$ cat src/rtl/mem_pkg.sv
// Shared definitions for the MEM pipeline stage: FSM states, M-field bit
// positions and the default request timeout.
package mem_pkg;

  typedef enum logic {
    IDLE = 1'b0,
    BUSY = 1'b1
  } state_t;

  localparam int MEM_READ        = 1;
  localparam int MEM_WRITE       = 0;
  localparam int TIMEOUT_DEFAULT = 255;

  // Any of MemRead/MemWrite on a valid instruction makes it a memory op.
  function automatic logic is_mem_op(input logic valid, input logic [1:0] m);
    return valid && (m[MEM_READ] || m[MEM_WRITE]);
  endfunction

endpackage

$ cat src/rtl/dm_timeout_ctr.sv
// BUSY-cycle counter for outstanding data-memory requests; tc flags the
// last cycle a request may still be answered.
module dm_timeout_ctr
  import mem_pkg::*;
#(
  parameter int TIMEOUT = TIMEOUT_DEFAULT
) (
  input  logic clk,
  input  logic rst,
  input  logic clr,
  input  logic inc,
  output logic tc
);

  localparam int            CW   = (TIMEOUT > 1) ? $clog2(TIMEOUT) : 1;
  localparam logic [CW-1:0] LAST = CW'(TIMEOUT - 1);

  logic [CW-1:0] count_reg;

  always_ff @(posedge clk or negedge rst) begin
    if (!rst) begin
      count_reg <= '0;
    end else if (clr) begin
      count_reg <= '0;
    end else if (inc) begin
      count_reg <= count_reg + 1'b1;
    end
  end

  assign tc = (count_reg == LAST);

endmodule

$ cat src/rtl/mem_stage.sv
// MEM pipeline stage: passes non-memory instructions straight through and
// runs aligned loads/stores as a stalled request/ack handshake with timeout.
module mem_stage
  import mem_pkg::*;
#(
  parameter int TIMEOUT = TIMEOUT_DEFAULT
) (
  input  logic        clk,
  input  logic        rst,
  input  logic        in_valid,
  input  logic [1:0]  EX_MEM_M,
  input  logic [1:0]  EX_MEM_WB,
  input  logic [31:0] EX_MEM_ALU,
  input  logic [31:0] EX_MEM_WD,
  input  logic [4:0]  EX_MEM_WReg,
  output logic        dm_req,
  output logic        dm_we,
  output logic [31:0] dm_addr,
  output logic [31:0] dm_wdata,
  input  logic        dm_ack,
  input  logic [31:0] dm_rdata,
  output logic [1:0]  WB,
  output logic [4:0]  WReg,
  output logic [31:0] RD,
  output logic [31:0] ALU,
  output logic        wb_en,
  output logic        mem_stall,
  output logic        mem_fault
);

  state_t      state_reg;
  state_t      state_next;
  logic [31:0] addr_reg;
  logic [31:0] wdata_reg;
  logic [4:0]  wreg_reg;
  logic [1:0]  wb_reg;
  logic        we_reg;

  logic mem_op;
  logic misaligned;
  logic start;
  logic busy;
  logic tc;

  assign mem_op     = is_mem_op(in_valid, EX_MEM_M);
  assign misaligned = (EX_MEM_ALU[1:0] != 2'b00);
  assign start      = (state_reg == IDLE) && mem_op && !misaligned;
  assign busy       = (state_reg == BUSY);

  dm_timeout_ctr #(
    .TIMEOUT(TIMEOUT)
  ) u_timeout (
    .clk(clk),
    .rst(rst),
    .clr(start),
    .inc(busy && !dm_ack),
    .tc (tc)
  );

  always_ff @(posedge clk or negedge rst) begin
    if (!rst) begin
      state_reg <= IDLE;
    end else begin
      state_reg <= state_next;
    end
  end

  // A store wins when both MemRead and MemWrite are set, so only the write bit is kept.
  always_ff @(posedge clk or negedge rst) begin
    if (!rst) begin
      addr_reg  <= '0;
      wdata_reg <= '0;
      wreg_reg  <= '0;
      wb_reg    <= '0;
      we_reg    <= 1'b0;
    end else if (start) begin
      addr_reg  <= EX_MEM_ALU;
      wdata_reg <= EX_MEM_WD;
      wreg_reg  <= EX_MEM_WReg;
      wb_reg    <= EX_MEM_WB;
      we_reg    <= EX_MEM_M[MEM_WRITE];
    end
  end

  always_comb begin
    state_next = state_reg;
    case (state_reg)
      IDLE: if (start) state_next = BUSY;
      BUSY: if (dm_ack || tc) state_next = IDLE;
      default: state_next = IDLE;
    endcase
  end

  always_comb begin
    wb_en     = 1'b0;
    WB        = EX_MEM_WB;
    WReg      = EX_MEM_WReg;
    ALU       = EX_MEM_ALU;
    RD        = '0;
    mem_stall = 1'b0;
    mem_fault = 1'b0;
    case (state_reg)
      IDLE: begin
        if (mem_op) begin
          if (misaligned) begin
            wb_en     = 1'b1;
            WB        = 2'b00;
            mem_fault = 1'b1;
          end else begin
            mem_stall = 1'b1;
          end
        end else begin
          wb_en = in_valid;
        end
      end
      BUSY: begin
        WB   = wb_reg;
        WReg = wreg_reg;
        ALU  = addr_reg;
        // An ack arriving on the terminal-count cycle still completes normally.
        if (dm_ack) begin
          wb_en = 1'b1;
          RD    = we_reg ? 32'h0 : dm_rdata;
        end else if (tc) begin
          wb_en     = 1'b1;
          WB        = 2'b00;
          mem_fault = 1'b1;
        end else begin
          mem_stall = 1'b1;
        end
      end
      default: begin
        wb_en = 1'b0;
      end
    endcase
  end

  assign dm_req   = busy;
  assign dm_we    = busy && we_reg;
  assign dm_addr  = busy ? addr_reg : 32'h0;
  assign dm_wdata = busy ? wdata_reg : 32'h0;

endmodule

$ cat config.mk
export PLATFORM = ihp-sg13g2
export DESIGN_NAME = mem_stage
export DESIGN_NICKNAME = d
export VERILOG_FILES = /design/src/rtl/mem_pkg.sv /design/src/rtl/dm_timeout_ctr.sv /design/src/rtl/mem_stage.sv
export SDC_FILE = /design/constraint.sdc
export NUM_CORES = 1
export LEC_CHECK = 0
export ABC_CLOCK_PERIOD_IN_PS = 2200
export BUFFER_PORTS_ARGS = -buffer_cell sg13g2_buf_2
export CELL_PAD_IN_SITES_DETAIL_PLACEMENT = 1
export CELL_PAD_IN_SITES_GLOBAL_PLACEMENT = 1
export CORE_ASPECT_RATIO = 1.5
export CORE_UTILIZATION = 39
export DETAILED_ROUTE_END_ITERATION = 6
export PLACE_DENSITY_LB_ADDON = 0.1
export SLEW_MARGIN = 20
export SYNTH_ARGS = -nofsm -noshare
export SYNTH_HDL_FRONTEND = slang
export SYNTH_SLANG_ARGS = --single-unit
$ cat constraint.sdc
create_clock -name clk -period 2.2 [get_ports clk]
set_clock_uncertainty 0.1 [all_clocks]
set_input_delay 0.22 -clock clk [delete_from_list [all_inputs] [get_ports clk]]
set_output_delay 0.22 -clock clk [all_outputs]
set_load 0.01 [all_outputs]
* Word level (Yosys, flattened, before mapping) *
Index checks and enable logic that the tools add are counted.

storage, ports and cells
  flip-flop bits (word level) = 81
  logic and storage cells = 51
  output and inout bits = 140
  bits of input ports = 109

cells by class
  add/sub/neg operators = 1
  reduce and logical (&&, ||, !) cells = 11
  mux-type cells = 30
  bitwise gates (word level) = 1
  equal/unequal tests = 1

operators with widths
  operator               number
  $mux W32               6
  $mux W8                2
  $mux W1                12
  $add A8 B1 Y8 const B  1
  $eq A8 B8 Y1 const B   1
  $mux W2                4
  $pmux W1 S2            4
  $logic_and A1 B1 Y1    5
  $mux W5                1
  $pmux W2 S2            1
  $reduce_bool A2 Y1     2
  $logic_not A1 Y1       2
  $logic_or A1 B1 Y1     2
  $not A1 Y1             1

* Logic depth before layout (Yosys ltp) *
Gate-level depths: netlist of run 1.

  word-level depth = 6
  gate-level depth with buffers = 6
  mapped depth without buffers = 4

* Hierarchy *
A second synthesis of run 1 with hierarchy kept.

unflattened totals
  cells, all modules = 366
  area total of the unflattened synthesis = 7620.4 µm²

by module, submodules not included
  module          area each (µm²)  times used  sequential area each (µm²)  cells each
  mem_stage       6921.9           1           3576.2                      327
  dm_timeout_ctr  698.5            1           391.9                       39

* Worst setup path after synthesis of run 1 *
Ideal clock, no wire load.

  path type = flip-flop to output port
  start point = register state_reg, in the netlist dm_req
  end point = output port RD[10]
  arrival = 0.819 ns
  buffers on the path = 2
  cell stages (with the launch flop) = 6
  path slack = 1.061 ns
  required time = 1.880 ns
  path through = dfrbpq_1 -> buf_8 -> inv_4 -> nor3_2 -> buf_8 -> and2_1

between the ends
  word-level cells in the longest chain between the ends = 1

RTL lines
  item                      line              source
  start: declaration        mem_stage.sv:31   state_t state_reg;
  start signal: assignment  mem_stage.sv:64   state_reg <= state_next;
  $mux W32                  mem_stage.sv:102  case (state_reg)
  end: declaration          mem_stage.sv:24   output logic [31:0] RD,

No other way between the ends.

* Worst setup path after layout of run 1 *
  start point = register state_reg, in the netlist dm_req
  end point = output port ALU[4]

between the ends
  word-level cells in the longest chain between the ends = 1

RTL lines
  item              line              source
  $mux W32          mem_stage.sv:102
  end: declaration  mem_stage.sv:25   output logic [31:0] ALU,

No other way between the ends.

==> run metrics, run 1 <==
Distinct cells, synth=27; PwrDens=444.5 nW/µm²; worst slack, placed=0.5897 ns; period utilization=0.8183; largest family of logic cells by synthesized area=multiplexers; most frequent cell after synthesis=and2_1; post-CTS sizing=0; tap cells=0; Final Critical Period=1.800 ns; die area=31000 µm²; crit path DAT=1.48 ns; Residual DRC=0; DRT Pass-1 Iters=4; Synth area leaders=dfrbpq_1 52%, mux2_1 17%, and2_1 12%; Pins Over Slew Limit=0; post-route setup slack=0.3998 ns; Min-Delay Path Class=in2reg; critical-path maximum fanout=8; effective utilization at floorplan=0.3961; Via-to-Cell Ratio=5.160; Slew headroom=0.8254; clk sinks=81; final hold violations=0; first-pass GRT wire length=28710 µm; Inserted Clock Buffers=17; Buffers & Inverters on Critical Path=6; number of global-route vias before repair=3853; Cells after Synth=366; CTS clk-pin slew, worst paths=0.03 ns; CTS root buffer=buf_8; gr ovfl total=0; FMAX=0.5555 GHz; Mapped Area=7697 µm²; I/O Pins=249; post-synthesis mux area share=0.1721; drt wl/cell=29.43 µm; fraction of layout cells with a size suffix above 1=0.4080; Vias=3478; CTS max path bufs=2; worst path required time=1.88 ns; largest area contributor in the netlist=dfrbpq_1; post-synthesis sequential area ratio=0.5156; Peak supply drop=7.196 mV; RD Place Congestion=0.5764; chip width=149.7 µm; Main synth FF type=dfrbpq_1; actual slew at the worst max-slew pin=0.4379 ns; violated checks=max-fanout violations; Antenna Cells=0; post-synthesis compound-gate area fraction=0.06436; Final setup viols=0; RSZ-0062 raised after global routing=false; Setup Crit Path Kind=reg2out; largest net degree at the start of global routing=17; DRT iter0 DRCs=101; XOR/XNOR Fraction of Synth Area=0.01509; remaining antenna violation count=0; max incr delay on CP=0.23 ns; Layout Utilization=0.5493; status=complete, but fails checks; Crit path top cell by count=buf_1; CP Capture Type=primary output; final hold slack=0.01665 ns; FP Rows=45; CP Launch Type=register; chip height=207.1 µm; CTS tree=done; worst skew pair latency=0.29 ns; Final nets=770; yosys warns=1; top cell family by delay on the critical path=buffers and inverters; Routed WL=19840 µm; initial antenna violation count=0; Simple-Gate Fraction of Synth Area=0.1598; port bufs=248; Seq cells post-synth=81; top cells by count, synth=99 x and2_1, 81 x dfrbpq_1, 73 x mux2_1; setup TNS=0 ns; slowest cell on the critical path=dfrbpq_1; Synthesized Nets=475; HPWL after detailed placement=16800 µm; total track usage=0.08417; Cell Chain, Critical Path=inv_4 > buf_1 > buf_1 > buf_1 > buf_1 > a21o_1 > buf_2; Leak=571.5 nW; share of the synthesized area in the top cell type=0.5156; Max Cap Violations=0; max-fanout violation count=1; Core Area=19430 µm²; Avg Synthesized Cell Area=21.03 µm²; Syn-to-layout area delta=38.68%; depth of the CTS H-tree=4
[metal layers]
metal,global-route usage,up-vias,wire [µm]
Metal1,-,1901,-
Metal2,0.2030,1570,10180
Metal3,0.1395,7,9570
Metal4,0,0,84
Metal5,0,-,0
[layout by cell type (no fill, tap or decap), types with 2 or more instances in the layout]
cell / synthesis / layout
buf_2: 1 / 251
buf_1: 9 / 43
nor2_1: 16 / 16
a21oi_1: 2 / 2
nand2_1: 6 / 6
o21ai_1: 5 / 5
xor2_1: 2 / 2
and2_1: 99 / 99
xnor2_1: 6 / 6
nor4_1: 3 / 3
dfrbpq_1: 81 / 81
nor4_2: 2 / 2
buf_16: 7 / 16
inv_1: 5 / 20
a21o_1: 34 / 34
mux2_1: 73 / 73
dlygate4sd3_1: 0 / 5
[metrics by stage]
step	power (mW)	cells	instance area (µm²)
6_report	4.744	674	10670
5_1_grt	4.920	674	10670
4_1_cts	4.781	669	10590
3_5_place_dp	3.174	637	9761
3_3_place_gp	3.154	637	9761
2_1_floorplan	2.877	366	7697
[worst reg2reg max path: stages (launching register included)]
cell	delay, ns
dfrbpq_1	0.23
buf_1	0.16
nor4_2	0.26
buf_1	0.24
buf_1	0.25
mux2_1	0.21
[path summary, 6_finish.rpt]
| kind | from | endpoint | slack, ns | cells after the start |
|---|---|---|---|---|
| min in group asynchronous | rst | wreg_reg[1]$_DFFE_PN0P_ | 0.06 | 1 |
| max reg2reg | dm_req$_DFF_PN0_ | addr_reg[9]$_DFFE_PN0P_ | 0.63 | 5 |
| min reg2reg | addr_reg[1]$_DFFE_PN0P_ | addr_reg[1]$_DFFE_PN0P_ | 0.17 | 1 |
| min | EX_MEM_WD[1] | wdata_reg[1]$_DFFE_PN0P_ | 0.02 | 2 |
| max in group asynchronous | rst | addr_reg[9]$_DFFE_PN0P_ | 1.37 | 3 |
| max | dm_req$_DFF_PN0_ | ALU[4] | 0.40 | 7 |
[logic make-up after synthesis]
| logic type | after synthesis |
|---|---|
| AO/OA/AOI/OAI | 41 |
| AND/OR/NAND/NOR | 134 |
| buffers and inverters | 29 |
| XOR/XNOR | 8 |
| flip-flops | 81 |
| multiplexers | 73 |
[cell type report]
type / instances / area, µm²
Clock inverter: 15 / 81.65
Fill cell: 1267 / 8758
Clock buffer: 17 / 749.3
Inverter: 6 / 38.10
Multi-Input combinational cell: 256 / 3166
Sequential cell: 81 / 3968
Timing Repair Buffer: 299 / 2671
[power by group]
part / internal [mW] / switching, mW
Clock: 1.11 / 0.484
Sequential: 2.40 / 0.111
Combinational: 0.377 / 0.260
[timing repair]
action	CTS	global route
endpoints found under the hold margin	0	5
endpoints found under the setup margin	0	0
hold buffers	0	5
setup buffers	0	0
(Power assumes the default switching activity.)
==> run 2: changes to the inputs <==
ABC_CLOCK_PERIOD_IN_PS = 1800   (was 2200)
CORE_UTILIZATION = 37   (was 39)
clock period = 1.8 ns   (was 2.2 ns; I/O delays follow)
==> run metrics, run 2 (synthesis gave the netlist of run 1 again) <==
Setup Crit Path Kind=reg2out; reg2reg path depth=6; worst slack, placed=0.3951 ns; tap cells=0; clk sinks=81; Metal2 wire length=11960 µm; FMAX=0.6118 GHz; crit path DAT=1.35 ns; CTS max path bufs=2; post-route setup slack=0.1656 ns; Final setup viols=0; CTS tree=done; fraction of layout cells with a size suffix above 1=0.3750; Residual DRC=0; Syn-to-layout area delta=53.35%; final hold violations=0; period utilization=0.9080; Max Cap Violations=0; Via-to-Cell Ratio=5.112; drt wl/cell=29.81 µm; final hold slack=0.05717 ns; actual slew at the worst max-slew pin=0.2530 ns; port bufs=248; max-fanout violation count=1; CTS root buffer=buf_8; Pins Over Slew Limit=0; effective utilization at floorplan=0.3779; Reg area=3968 µm²; dpl cell area=9810 µm²; post-route cell area=11800 µm²; Min-Delay Path Class=in2reg; worst path required time=1.52 ns; commonest non-fill, non-tap cell in the layout=buf_2; Reg-to-Reg End=addr_reg[20]$_DFFE_PN0P_; CTS clk-pin slew, worst paths=0.03 ns; first-pass GRT wire length=33180 µm; R2R Path Start=dm_req$_DFF_PN0_; DRT iter0 DRCs=115; remaining antenna violation count=0; chip width=152.8 µm; status=complete, but fails checks; Slew headroom=0.8991; non-filler cells, final=744; CP Capture Type=primary output; Vias=3803; Peak supply drop=14.26 mV; RD Place Congestion=0.6204; worst skew pair latency=0.29 ns; multi-input logic area=3166 µm²; chip height=211.6 µm; PwrDens=501.4 nW/µm²; depth of the CTS H-tree=4; Antenna Cells=0; number of global-route vias before repair=4298; hold path cells=4; HPWL after detailed placement=17540 µm; gr ovfl total=0; Core Area=20360 µm²; critical-path maximum fanout=8; I/O Pins=249; Final Critical Period=1.634 ns; Leak=577.9 nW; setup bufs post-CTS=0; Worst Hold Path EP=u_timeout.count_reg[0]$_DFFE_PN0P_; DRT Pass-1 Iters=4; violated checks=max-fanout violations; hold wc startpoint=dm_ack; largest net degree at the start of global routing=17; setup TNS=0 ns; Inserted Clock Buffers=17; FP Rows=46; Final nets=840; CP Launch Type=register; initial antenna violation count=0; total track usage=0.09266; Routed WL=22180 µm; Metal3 wire length=10110 µm; RSZ-0062 raised after global routing=false; die area=32330 µm²; WL Metal4=113 µm; fill cell count=1277; Inst Count DP=641; highest-count cells in the layout ignoring fill and taps=254 x buf_2, 99 x and2_1, 81 x dfrbpq_1; reg-to-reg setup timing slack=0.41 ns
[run 2: area by class of cell]
| cell class | count | area share |
|---|---|---|
| sequential | 81 | 0.3362 |
| multi-input combinational | 256 | 0.2683 |
| inverter | 6 | 0.003228 |
| timing repair buffer | 369 | 0.3219 |
| clock buffer | 17 | 0.06349 |
| clock inverter | 15 | 0.006918 |
[run 2: how the worst max path moves through the flow]
stage                                 from                       end  cells past startpoint
after global routing      dm_req$_DFF_PN0_               dm_wdata[9]                      6
final                     dm_req$_DFF_PN0_                     RD[9]                      6
after global placement    dm_req$_DFF_PN0_  addr_reg[18]$_DFFE_PN0P_                      6
after floorplan           dm_req$_DFF_PN0_                    RD[10]                      5
after detailed placement  dm_req$_DFF_PN0_  addr_reg[20]$_DFFE_PN0P_                      6
after CTS                 dm_req$_DFF_PN0_              dm_wdata[12]                      6
[run 2: power breakdown]
group          internal, mW  switching (mW)
Sequential             2.94           0.144
Clock                  1.35           0.596
Combinational         0.540           0.345
[run 2: routing by layer]
layer | vias to the layer above | part of all wire | GRT usage
Metal1 | 2034 | - | -
Metal2 | 1753 | 0.54 | 0.2344
Metal3 | 16 | 0.46 | 0.1466
Metal4 | 0 | 0.0051 | 0
Metal5 | - | 0 | 0
[run 2: through the flow]
step,total power [mW],util
floorplan,3.517,-
global placement,3.864,0.4814
detailed placement,3.895,0.4817
CTS,5.964,0.5787
global route,6.151,0.5796
finish,5.918,0.5796
[run 2: critical path, cell delays in order, from the launching register on]
cell and delay [ns]:
dfrbpq_1 0.21, inv_4 0.05, nor3_2 0.22, buf_1 0.17, buf_1 0.18, and2_1 0.14
buf_2 0.09
[run 2: what timing repair did]
action | 4_1_cts | 5_1_grt
setup endpoints to repair | 0 | 8
hold buffers | 70 | 1
gates resized for setup | 0 | 1
hold endpoints to repair | 70 | 2
